**config.mk**
```make
export PLATFORM = asap7
export DESIGN_NAME = fetch_unit
export DESIGN_NICKNAME = d
export VERILOG_FILES = /design/src/rtl/fetch_unit.sv
export SDC_FILE = /design/constraint.sdc
export NUM_CORES = 1
export LEC_CHECK = 0
export ABC_AREA = 1
export BUFFER_PORTS_ARGS = -buffer_cell BUFx4_ASAP7_75t_R
export CAP_MARGIN = 20
export CORE_MARGIN = 1
export CORE_UTILIZATION = 50
export CORNER = BC
export CTS_BUF_LIST = BUFx2_ASAP7_75t_R BUFx4_ASAP7_75t_R BUFx8_ASAP7_75t_R
export DETAILED_ROUTE_END_ITERATION = 12
export MAX_ROUTING_LAYER = M5
export PLACE_DENSITY = 0.79
export SLEW_MARGIN = 20
export SYNTH_ARGS = -nofsm -noshare
export SYNTH_HDL_FRONTEND = slang
export SYNTH_SLANG_ARGS = --single-unit
```
**constraint.sdc**
```tcl
# times in ps, capacitances in fF
create_clock -name clk -period 200 [get_ports clk]
set_input_delay 0 -clock clk [delete_from_list [all_inputs] [get_ports clk]]
set_output_delay 0 -clock clk [all_outputs]
set_load 1 [all_outputs]
```
**src/rtl/fetch_unit.sv**
```systemverilog
// Instruction-fetch stage for the single-cycle RV32I core.
// Owns the PC, fetches over a ready handshake, holds the fetched word for one
// execute cycle, then selects the next PC from the control unit's PCSrc.
module fetch_unit #(
  parameter logic [31:0] RESET_PC  = 32'h0000_0000,
  parameter logic [31:0] NOP_INSTR = 32'h0000_0013
) (
  input  logic        clk,
  input  logic        rst_n,
  output logic        imem_req,
  output logic [31:0] imem_addr,
  input  logic        imem_ready,
  input  logic [31:0] imem_rdata,
  output logic [31:0] Instr,
  output logic        instr_valid,
  output logic [31:0] PC,
  output logic [31:0] PCPlus4,
  input  logic [1:0]  PCSrc,
  input  logic [31:0] ImmExt,
  input  logic [31:0] ALUResult,
  input  logic        stall,
  output logic        fault,
  output logic [31:0] retire_count
);

  typedef enum logic [1:0] {StIdle, StReq, StExec, StHalt} state_e;

  state_e      state_q;
  logic [31:0] pc_q;
  logic [31:0] instr_q;
  logic        instr_valid_q;
  logic        imem_req_q;
  logic        fault_q;
  logic [31:0] retire_q;
  logic [31:0] pc_plus4;
  logic [31:0] target;

  assign pc_plus4     = pc_q + 32'd4;
  assign imem_req     = imem_req_q;
  assign imem_addr    = pc_q;
  assign Instr        = instr_q;
  assign instr_valid  = instr_valid_q;
  assign PC           = pc_q;
  assign PCPlus4      = pc_plus4;
  assign fault        = fault_q;
  assign retire_count = retire_q;

  // Next-PC candidate; PCSrc may depend on Instr in the same cycle.
  always_comb begin
    target = pc_plus4;
    unique case (PCSrc)
      2'b01:   target = pc_q + ImmExt;
      2'b10:   target = ALUResult & ~32'h1;
      default: target = pc_plus4;
    endcase
  end

  // Fetch FSM with all outputs registered alongside the state.
  always_ff @(posedge clk or negedge rst_n) begin
    if (!rst_n) begin
      state_q       <= StIdle;
      pc_q          <= RESET_PC;
      instr_q       <= NOP_INSTR;
      instr_valid_q <= 1'b0;
      imem_req_q    <= 1'b0;
      fault_q       <= 1'b0;
      retire_q      <= 32'd0;
    end else begin
      unique case (state_q)
        StIdle: begin
          state_q    <= StReq;
          imem_req_q <= 1'b1;
        end
        StReq: begin
          if (imem_ready) begin
            instr_q       <= imem_rdata;
            instr_valid_q <= 1'b1;
            imem_req_q    <= 1'b0;
            state_q       <= StExec;
          end
        end
        StExec: begin
          // Stall wins over fault detection: nothing moves while held.
          if (!stall) begin
            instr_q       <= NOP_INSTR;
            instr_valid_q <= 1'b0;
            if (target[1]) begin
              fault_q <= 1'b1;
              state_q <= StHalt;
            end else begin
              pc_q       <= target;
              retire_q   <= retire_q + 32'd1;
              imem_req_q <= 1'b1;
              state_q    <= StReq;
            end
          end
        end
        StHalt: begin
          // Only reset leaves HALT.
          state_q <= StHalt;
        end
        default: state_q <= StIdle;
      endcase
    end
  end

endmodule
```
**asap7_excerpts/config.mk**
```make
# From asap7/config.mk (excerpt)
# A value set with ?= is a default, which the design's own settings replace.
export DONT_USE_CELLS          = *x1p*_ASAP7* *xp*_ASAP7*
export DONT_USE_CELLS          += SDF* ICG*
export IO_PLACER_H             ?= M4
export IO_PLACER_V             ?= M5
export MIN_ROUTING_LAYER       ?= M2
export MIN_CLK_ROUTING_LAYER   ?= M4
export MAX_ROUTING_LAYER       ?= M7
```
**asap7_excerpts/tech.lef**
```lef
# From asap7/lef/asap7_tech_1x_201209.lef (excerpt)
LAYER M1
  TYPE ROUTING ;
  DIRECTION VERTICAL ;
  PITCH 0.036 ;
  WIDTH 0.018 ;
END M1
LAYER M2
  TYPE ROUTING ;
  DIRECTION HORIZONTAL ;
  WIDTH 0.018 ;
  PITCH 0.045 0.036 ;
END M2
LAYER M3
  TYPE ROUTING ;
  DIRECTION VERTICAL ;
  PITCH 0.036 ;
  WIDTH 0.018 ;
END M3
LAYER M4
  TYPE ROUTING ;
  DIRECTION HORIZONTAL ;
  PITCH 0.048 ;
  WIDTH 0.024 ;
END M4
LAYER M5
  TYPE ROUTING ;
  DIRECTION VERTICAL ;
  PITCH 0.048 ;
  WIDTH 0.024 ;
END M5
LAYER M6
  TYPE ROUTING ;
  DIRECTION HORIZONTAL ;
  PITCH 0.064 ;
  WIDTH 0.032 ;
END M6
LAYER M7
  TYPE ROUTING ;
  DIRECTION VERTICAL ;
  PITCH 0.064 ;
  WIDTH 0.032 ;
  TYPE ROUTING ;
  DIRECTION VERTICAL ;
END M7
# From asap7/lef/asap7sc7p5t_28_R_1x_220121a.lef (excerpt)
SITE asap7sc7p5t
  CLASS CORE ;
  SIZE 0.054 BY 0.270 ;
END asap7sc7p5t
```
**asap7_excerpts/setRC.tcl**
```tcl
# From asap7/setRC.tcl (excerpt)
# Resistance in kohm and capacitance in fF, per um of wire. Final timing uses extracted values instead.
set_layer_rc -layer M2 -resistance 4.62311E-02 -capacitance 1.84542E-01
set_layer_rc -layer M3 -resistance 3.63251E-02 -capacitance 1.53955E-01
set_layer_rc -layer M4 -resistance 2.03083E-02 -capacitance 1.89434E-01
set_layer_rc -layer M5 -resistance 1.93005E-02 -capacitance 1.71593E-01
set_layer_rc -layer M6 -resistance 1.18619E-02 -capacitance 1.76146E-01
set_layer_rc -layer M7 -resistance 1.25311E-02 -capacitance 1.47030E-01
set_wire_rc -signal -resistance 3.23151E-02 -capacitance 1.73323E-01
set_wire_rc -clock -resistance 5.13971E-02 -capacitance 1.44549E-01
```
**asap7_excerpts/cells.lib**
```liberty
/* Parts of the Liberty data used for synthesis and timing (excerpt, values as in the source).
   Cells: for some kinds of gate, the type with the most instances after synthesis. Some cells of
   the worst setup path after layout are included. Delay tables are given for some arcs of that
   path, cut to the rows and columns near its slews and loads. Further tables are examples, with
   their first few index points only. Units and nominal conditions, the same in each file, are given
   once. Other cells, attributes and tables are omitted. */
/* asap7/lib/NLDM/asap7sc7p5t_AO_RVT_FF_nldm_211120.lib.gz */
library (asap7sc7p5t_AO_RVT_FF_nldm_211120) {
  delay_model : table_lookup;
  capacitive_load_unit (1,ff);
  leakage_power_unit : "1pW";
  time_unit : "1ps";
  voltage_unit : "1V";
  nom_temperature : 0;
  nom_voltage : 0.77;
  operating_conditions (PVT_0P77V_0C) {
    process : 1;
    temperature : 0;
    voltage : 0.77;
  }
  power_lut_template (power_template_7x7_x1) {
    variable_1 : input_transition_time;
    variable_2 : total_output_net_capacitance;
  }
  cell (AOI21x1_ASAP7_75t_R) {
    area : 0.11664;
    leakage_power () {
      value : 80.7926;
    }
    pin (Y) {
      direction : output;
      function : "(!A1 * !B) + (!A2 * !B)";
      internal_power () {
        related_pin : "B";
        when : "(!A1 * !A2)";
        rise_power (power_template_7x7_x1) {
          index_1 ("5, 10");
          index_2 ("0.36, 0.72, 1.44");
          values ( \
            "0.3248, 0.329582, 0.334552", \
            "0.319334, 0.321987, 0.326667" \
          );
        }
      }
    }
    pin (A1) {
      direction : input;
      capacitance : 1.23979;
      rise_capacitance : 1.22328;
      fall_capacitance : 1.23979;
    }
    pin (A2) {
      direction : input;
      capacitance : 1.08977;
      rise_capacitance : 1.08884;
      fall_capacitance : 1.08977;
    }
    pin (B) {
      direction : input;
      capacitance : 1.24162;
      rise_capacitance : 1.24162;
      fall_capacitance : 1.23913;
    }
  }
}
/* asap7/lib/NLDM/asap7sc7p5t_INVBUF_RVT_FF_nldm_220122.lib.gz */
library (asap7sc7p5t_INVBUF_RVT_FF_nldm_211120) {
  lu_table_template (delay_template_7x7_x1) {
    variable_1 : input_net_transition;
    variable_2 : total_output_net_capacitance;
  }
  cell (BUFx3_ASAP7_75t_R) {
    area : 0.08748;
    pin (Y) {
      direction : output;
      function : "A";
      timing () {
        related_pin : "A";
        timing_sense : positive_unate;
        timing_type : combinational;
        cell_rise (delay_template_7x7_x1) {
          index_1 ("5, 10, 20");
          index_2 ("1.44, 2.88");
          values ( \
            "11.5991, 13.2707", \
            "13.1278, 14.7776", \
            "15.8255, 17.495" \
          );
        }
      }
    }
    pin (A) {
      direction : input;
      capacitance : 0.693513;
      rise_capacitance : 0.693366;
      fall_capacitance : 0.693513;
    }
  }
  cell (INVx1_ASAP7_75t_R) {
    area : 0.04374;
    leakage_power () {
      value : 32.6162;
    }
    pin (Y) {
      direction : output;
      function : "!A";
    }
    pin (A) {
      direction : input;
      capacitance : 0.683716;
      rise_capacitance : 0.683678;
      fall_capacitance : 0.683716;
    }
  }
}
/* asap7/lib/NLDM/asap7sc7p5t_SIMPLE_RVT_FF_nldm_211120.lib.gz */
library (asap7sc7p5t_SIMPLE_RVT_FF_nldm_250407) {
  lu_table_template (delay_template_7x7) {
    variable_1 : input_net_transition;
    variable_2 : total_output_net_capacitance;
  }
  cell (NAND2x1_ASAP7_75t_R) {
    area : 0.08748;
    cell_leakage_power : 73.0228;
    leakage_power () {
      value : 73.0228;
    }
    pin (Y) {
      direction : output;
      function : "(!A) + (!B)";
    }
    pin (A) {
      direction : input;
      capacitance : 1.07898;
      rise_capacitance : 1.07898;
      fall_capacitance : 1.04531;
    }
    pin (B) {
      direction : input;
      capacitance : 1.08055;
      rise_capacitance : 1.07894;
      fall_capacitance : 1.08055;
    }
  }
  cell (NAND2x2_ASAP7_75t_R) {
    area : 0.1458;
    pin (Y) {
      direction : output;
      function : "(!A) + (!B)";
      timing () {
        related_pin : "B";
        timing_sense : negative_unate;
        timing_type : combinational;
        cell_rise (delay_template_7x7) {
          index_1 ("10, 20, 40");
          index_2 ("2.88, 5.76, 11.52");
          values ( \
            "10.0419, 14.0515, 21.8378", \
            "12.9648, 17.418, 25.23", \
            "17.103, 22.9483, 32.1045" \
          );
        }
      }
    }
    pin (A) {
      direction : input;
      capacitance : 2.09909;
      rise_capacitance : 2.09909;
      fall_capacitance : 2.03619;
    }
    pin (B) {
      direction : input;
      capacitance : 2.22176;
      rise_capacitance : 2.21795;
      fall_capacitance : 2.22176;
    }
  }
  cell (NOR2x1_ASAP7_75t_R) {
    area : 0.08748;
    cell_leakage_power : 45.8729;
    leakage_power () {
      value : 45.8729;
    }
    pin (Y) {
      direction : output;
      function : "(!A * !B)";
      timing () {
        related_pin : "A";
        timing_sense : negative_unate;
        timing_type : combinational;
        cell_fall (delay_template_7x7) {
          index_1 ("10, 20, 40, 80");
          index_2 ("1.44, 2.88, 5.76");
          values ( \
            "10.2766, 13.7406, 20.5226", \
            "13.0528, 16.8839, 23.7075", \
            "16.8677, 21.8466, 29.9675", \
            "21.9238, 28.4973, 39.1519" \
          );
        }
      }
    }
    pin (A) {
      direction : input;
      capacitance : 1.08944;
      rise_capacitance : 1.05275;
      fall_capacitance : 1.08944;
    }
    pin (B) {
      direction : input;
      capacitance : 1.10419;
      rise_capacitance : 1.10419;
      fall_capacitance : 1.10223;
    }
  }
  cell (XOR2x2_ASAP7_75t_R) {
    area : 0.16038;
    pin (Y) {
      direction : output;
      function : "(A * !B) + (!A * B)";
      timing () {
        related_pin : "A";
        timing_sense : non_unate;
        timing_type : combinational;
        cell_rise (delay_template_7x7) {
          index_1 ("10, 20, 40");
          index_2 ("1.44, 2.88");
          values ( \
            "24.9618, 27.5928", \
            "27.5547, 30.1879", \
            "31.3886, 34.001" \
          );
        }
      }
    }
    pin (A) {
      direction : input;
      capacitance : 0.995826;
      rise_capacitance : 0.918719;
      fall_capacitance : 0.995826;
    }
    pin (B) {
      direction : input;
      capacitance : 1.08174;
      rise_capacitance : 1.08174;
      fall_capacitance : 1.0752;
    }
  }
}
/* asap7/lib/NLDM/asap7sc7p5t_SEQ_RVT_FF_nldm_220123.lib */
library (asap7sc7p5t_SEQ_RVT_FF_nldm_220123) {
  lu_table_template (delay_template_7x7) {
    variable_1 : input_net_transition;
    variable_2 : total_output_net_capacitance;
  }
  cell (DFFASRHQNx1_ASAP7_75t_R) {
    area : 0.37908;
    pin (QN) {
      direction : output;
      function : "IQN";
      timing () {
        related_pin : "CLK";
        timing_sense : non_unate;
        timing_type : rising_edge;
        cell_rise (delay_template_7x7) {
          index_1 ("20, 40, 80");
          index_2 ("1.44, 2.88");
          values ( \
            "44.7092, 50.5411", \
            "48.6359, 54.4694", \
            "53.786, 59.6159" \
          );
        }
      }
    }
    pin (CLK) {
      direction : input;
      capacitance : 0.503152;
      rise_capacitance : 0.503152;
      fall_capacitance : 0.502958;
    }
    pin (D) {
      direction : input;
      capacitance : 0.623429;
      rise_capacitance : 0.623429;
      fall_capacitance : 0.620511;
    }
    pin (RESETN) {
      direction : input;
      capacitance : 0.802909;
      rise_capacitance : 0.802909;
      fall_capacitance : 0.800303;
    }
    pin (SETN) {
      direction : input;
      capacitance : 1.16446;
      rise_capacitance : 1.16211;
      fall_capacitance : 1.16446;
    }
    ff (IQN,IQNN) {
      clear : "!SETN";
      clocked_on : "CLK";
      next_state : "!D";
      preset : "!RESETN";
    }
  }
}
```
# [Use of the excerpt's cells after synthesis]
[synth_cell_usage] cell_type="INVx1" n=188 area_um2=8.223
[synth_cell_usage] cell_type="NOR2x1" n=126 area_um2=11.022
[synth_cell_usage] cell_type="NAND2x1" n=114 area_um2=9.973
[synth_cell_usage] cell_type="AOI21x1" n=113 area_um2=13.180
[synth_cell_usage] cell_type="DFFASRHQNx1" n=100 area_um2=37.908
[synth_cell_usage] cell_type="XOR2x2" n=76 area_um2=12.189
[synth_cell_usage] cell_type="BUFx3" n=10 area_um2=0.875
[synth_cell_usage] cell_type="NAND2x2" n=4 area_um2=0.583
[synth_cell_usage] cell_type="types not in the excerpt (33)" n=401 area_um2=43.201
[synth_cell_usage] cell_type="total" n=1132 area_um2=137.154

# [Slew, load and delay along the final worst setup path]
# Extracted parasitics: loads include the wires, and delays are computed at the effective capacitance, not at the whole load.
[layout_path_start] kind="reg2out" launch_clock_arrival_ps=52.9
[layout_path_arcs] cell_type="DFFASRHQNx1" arc="CLK to QN" edges="rise to rise" wire_delay_in_ps=0.0 in_slew_ps=26.7 fanout=2 load_cap_fF=1.92 cell_delay_ps=47.9
[layout_path_arcs] cell_type="NOR2x1" arc="A to Y" edges="rise to fall" wire_delay_in_ps=0.1 in_slew_ps=21.7 fanout=2 load_cap_fF=3.25 cell_delay_ps=18.0
[layout_path_arcs] cell_type="NAND2x2" arc="B to Y" edges="fall to rise" wire_delay_in_ps=0.3 in_slew_ps=22.9 fanout=2 load_cap_fF=3.34 cell_delay_ps=14.2
[layout_path_arcs] cell_type="NOR2x2" arc="B to Y" edges="rise to fall" wire_delay_in_ps=0.3 in_slew_ps=16.6 fanout=2 load_cap_fF=3.88 cell_delay_ps=11.9
[layout_path_arcs] cell_type="NAND3x2" arc="A to Y" edges="fall to rise" wire_delay_in_ps=0.4 in_slew_ps=16.0 fanout=3 load_cap_fF=4.60 cell_delay_ps=15.2
[layout_path_arcs] cell_type="BUFx6f" arc="A to Y" edges="rise to rise" wire_delay_in_ps=0.6 in_slew_ps=27.0 fanout=4 load_cap_fF=6.41 cell_delay_ps=18.0
[layout_path_arcs] cell_type="NOR2x2" arc="A to Y" edges="rise to fall" wire_delay_in_ps=1.5 in_slew_ps=11.7 fanout=2 load_cap_fF=3.57 cell_delay_ps=11.3
[layout_path_arcs] cell_type="NAND2x1" arc="B to Y" edges="fall to rise" wire_delay_in_ps=1.0 in_slew_ps=14.7 fanout=1 load_cap_fF=1.23 cell_delay_ps=10.5
[layout_path_arcs] cell_type="XOR2x2" arc="A to Y" edges="rise to rise" wire_delay_in_ps=0.1 in_slew_ps=14.0 fanout=2 load_cap_fF=2.31 cell_delay_ps=27.5
[layout_path_arcs] cell_type="BUFx3" arc="A to Y" edges="rise to rise" wire_delay_in_ps=0.3 in_slew_ps=11.7 fanout=1 load_cap_fF=1.38 cell_delay_ps=13.5
[layout_path_arcs] cell_type="BUFx6f" arc="A to Y" edges="rise to rise" wire_delay_in_ps=0.1 in_slew_ps=6.3 fanout=1 load_cap_fF=1.17 cell_delay_ps=10.6
[layout_path_end] t_arrival_ps=256.5 required_ps=200.0 path_slack_ps=-56.5

==> results.sh <==
export IMPL_status="finished, violations left"
export IMPL_antenna_left=0
export IMPL_end_kind="output pin"
export IMPL_switchingPower_mw=3.402
export IMPL_numClockSinks=100
export IMPL_fp_dieW_um=18.56
export IMPL_drcViolationCount=0
export IMPL_ys_types=41
export IMPL_skew_ps=5.567
export IMPL_ys_warn_count=1
export IMPL_wirelength_mm=4.384
export IMPL_htreeDepth=3
export IMPL_cp_cell_sequence="NOR2x1, NAND2x2, NOR2x2, NAND3x2, BUFx6f, NOR2x2, NAND2x1, XOR2x2, BUFx3, BUFx6f"
export IMPL_globalRouteOverflowTotal=0
export IMPL_die_h_um=18.56
export IMPL_synthArstFlopShare=1.000
export IMPL_hold_path_class="in -> reg"
export IMPL_setup_worst_path_class="reg -> out"
export IMPL_dp_slack_ps=-27.15
export IMPL_period_minus_slack_ps=256.5
export IMPL_swShare=0.4399
export IMPL_drt_iter0_markers=208
export IMPL_synthTopCellsByArea="DFFASRHQNx1, AOI21x1, XOR2x2"
export IMPL_synth_top_area_frac=0.2764
export IMPL_final_cell_mix="BUFx4, BUFx3, BUFx2"
export IMPL_fin_area_um2=216.3
export IMPL_required_ps=200
export IMPL_post_route_util=0.7947
export IMPL_via_per_inst=6.602
export IMPL_die_area_um2=344.5
export IMPL_wl_per_cell_um=2.134
export IMPL_max_freq_mhz=3899
export IMPL_finalPower_mw=7.733
export IMPL_crit_arrival_ps=257
export IMPL_core_um2=272.2
export IMPL_hold_violations=0
export IMPL_rsz0062_at_grt="yes"
export IMPL_p_int_mw=4.331
export IMPL_vdd_ir_drop_worst_mv=21.36
export IMPL_cts_made_buffers=9
export IMPL_hpwlAfterDp_mm=2.905
export IMPL_start_util=0.5040
export IMPL_power_density_nw_per_um2=35760
export IMPL_ys_seq_elements=100
export IMPL_p_clk_frac=0.061
export IMPL_diodes=0
export IMPL_setup_ws_ps=-56.50
export IMPL_combPwrFrac=0.786
export IMPL_fin_cells=2054
export IMPL_violations="negative setup slack"
export IMPL_synth_cells=1132
export IMPL_multi_input_area_um2=88.12
export IMPL_port_buffers=260
export IMPL_num_nets_final=2030
export IMPL_worstMarginPinSlew_ps=185.4
export IMPL_io_pins=265
export IMPL_cts_root_buf="BUFx4"
export IMPL_drv_slew=0
export IMPL_place_area_um2=184.8
export IMPL_p_leak_nw=140.8
export IMPL_ys_seq_area_frac=0.2764
export IMPL_clk_latency_ps=53
export IMPL_cts_tree="done"
export IMPL_syn2layout_area_growth_pct=57.68
export IMPL_grt_pass1_vias=12974
export IMPL_mostFrequentLayoutCell="BUFx4"
export IMPL_grt_usage=0.1945
export IMPL_clk_pin_slew_ps=27
export IMPL_critPathLaunchType="flop"
export IMPL_regArea_um2=37.91
export IMPL_finalCritPeriodShare=1.282
export IMPL_drive_above_1_share=0.5264
export IMPL_cts_buffer_depth=2
export IMPL_yosys_area_top_type="DFFASRHQNx1"
export IMPL_max_stage_delay_ps=48
export IMPL_fill_cells=1155
export IMPL_vias=13561
export IMPL_grt_pass1_wl_mm=6.557
export IMPL_crit_slowest_cell="DFFASRHQNx1"
export IMPL_first_pass_iters=5
export IMPL_cp_max_fo=4
export IMPL_slew_headroom=0.4208
export IMPL_maxCapViolCount=0
export IMPL_syn_avg_cell_area_um2=0.1212
export IMPL_pwr_share_seq=0.154
export IMPL_num_rows=61
export IMPL_dp_cells=1739
export IMPL_grt_max_degree=42
export IMPL_synth_main_ff_cell="DFFASRHQNx1"
export IMPL_setup_violations_final=91
export IMPL_place_gp_congestion=0.6623
export IMPL_setup_tns_final_ps=-2305
export IMPL_hold_slack_ps=1.341
export IMPL_synthesis_area_um2=137.2
==> per-layer routing <==
| metal | wire (um) | track usage |
|---|---|---|
| M2 | 1323 | 0.3158 |
| M3 | 2370 | 0.3367 |
| M4 | 536 | 0.03467 |
| M5 | 153 | 0.03347 |
| M6 | 0 | - |
| M7 | 0 | - |
==> kinds of logic (layout without fill, tap and decap cells) <==
| kind of cell | count (synthesis) | count (layout) | synth area share |
|---|---|---|---|
| and+or+nand+nor | 358 | 359 | 0.2451 |
| adders and majority gates | 2 | 2 | 0.002445 |
| DFF | 100 | 100 | 0.2764 |
| other | 2 | 103 | 0.0006378 |
| buffers and inverters | 275 | 973 | 0.1092 |
| xor gates and xnor gates | 88 | 88 | 0.1030 |
| AOI/OAI and AO/OA | 307 | 307 | 0.2632 |
==> worst paths after layout <==
check,start,to,slack (ps),cells after the start
worst max-delay path,PC[6],PCPlus4[20],-56,10
worst min-delay path,ALUResult[9],PC[9],1,6
worst max register to register,PC[12],PC[13],-38,10
worst min register to register,imem_req,imem_req,41,1
max in group asynchronous,rst_n,Instr[1],91,5
min in group asynchronous,rst_n,PC[27],2,5
==> worst max-delay path, delay by kind of cell, from the launching register on <==
| kind | cells | cell delay [ps] |
|---|---|---|
| buffers and inverters | 3 | 42 |
| AND/OR/NAND/NOR | 6 | 81 |
| XOR/XNOR | 1 | 27 |
| flip-flops | 1 | 48 |
==> synth_stat cells (28+ instances only) <==
cell type	n
NOR2x1	126
BUFx2	58
INVx1	188
AND3x1	28
OAI21x1	72
AND2x2	40
AO32x1	30
NAND2x1	114
AOI21x1	113
DFFASRHQNx1	100
AO21x1	45
XOR2x2	76
==> state kept, by name, indices dropped and copies added, names as in the netlist <==
name and count:
imem_req 1, PC 31, retire_count 32, state_q 2, Instr 32, instr_valid 1
fault 1
==> cell type report <==
class | count | share of cell area
Tie cell | 103 | 0.02083
Clock inverter | 7 | 0.006337
Timing Repair Buffer | 757 | 0.3257
Tap cell | 122 | 0.01645
Clock buffer | 9 | 0.004247
Inverter | 200 | 0.04369
Sequential cell | 100 | 0.1753
Multi-Input combinational cell | 756 | 0.4075
==> what timing repair did <==
action / CTS / global route
setup buffers: 49 / 26
hold buffers: 224 / 2
gates resized for setup: 111 / 52
endpoints found under the setup margin: 87 / 118
endpoints found under the hold margin: 107 / 2
pin swaps: 99 / 84
gates cloned: 4 / 1
==> power groups by stage <==
stage                     Combinational, mW  Clock, mW  Sequential, mW
after floorplan                        3.30          0            1.21
after global placement                 5.07          0            1.23
after detailed placement               5.11          0            1.23
after CTS                              5.82      0.465            1.18
after global routing                   6.27      0.487            1.20
final                                  6.08      0.469            1.19
(Power assumes the default switching activity.)
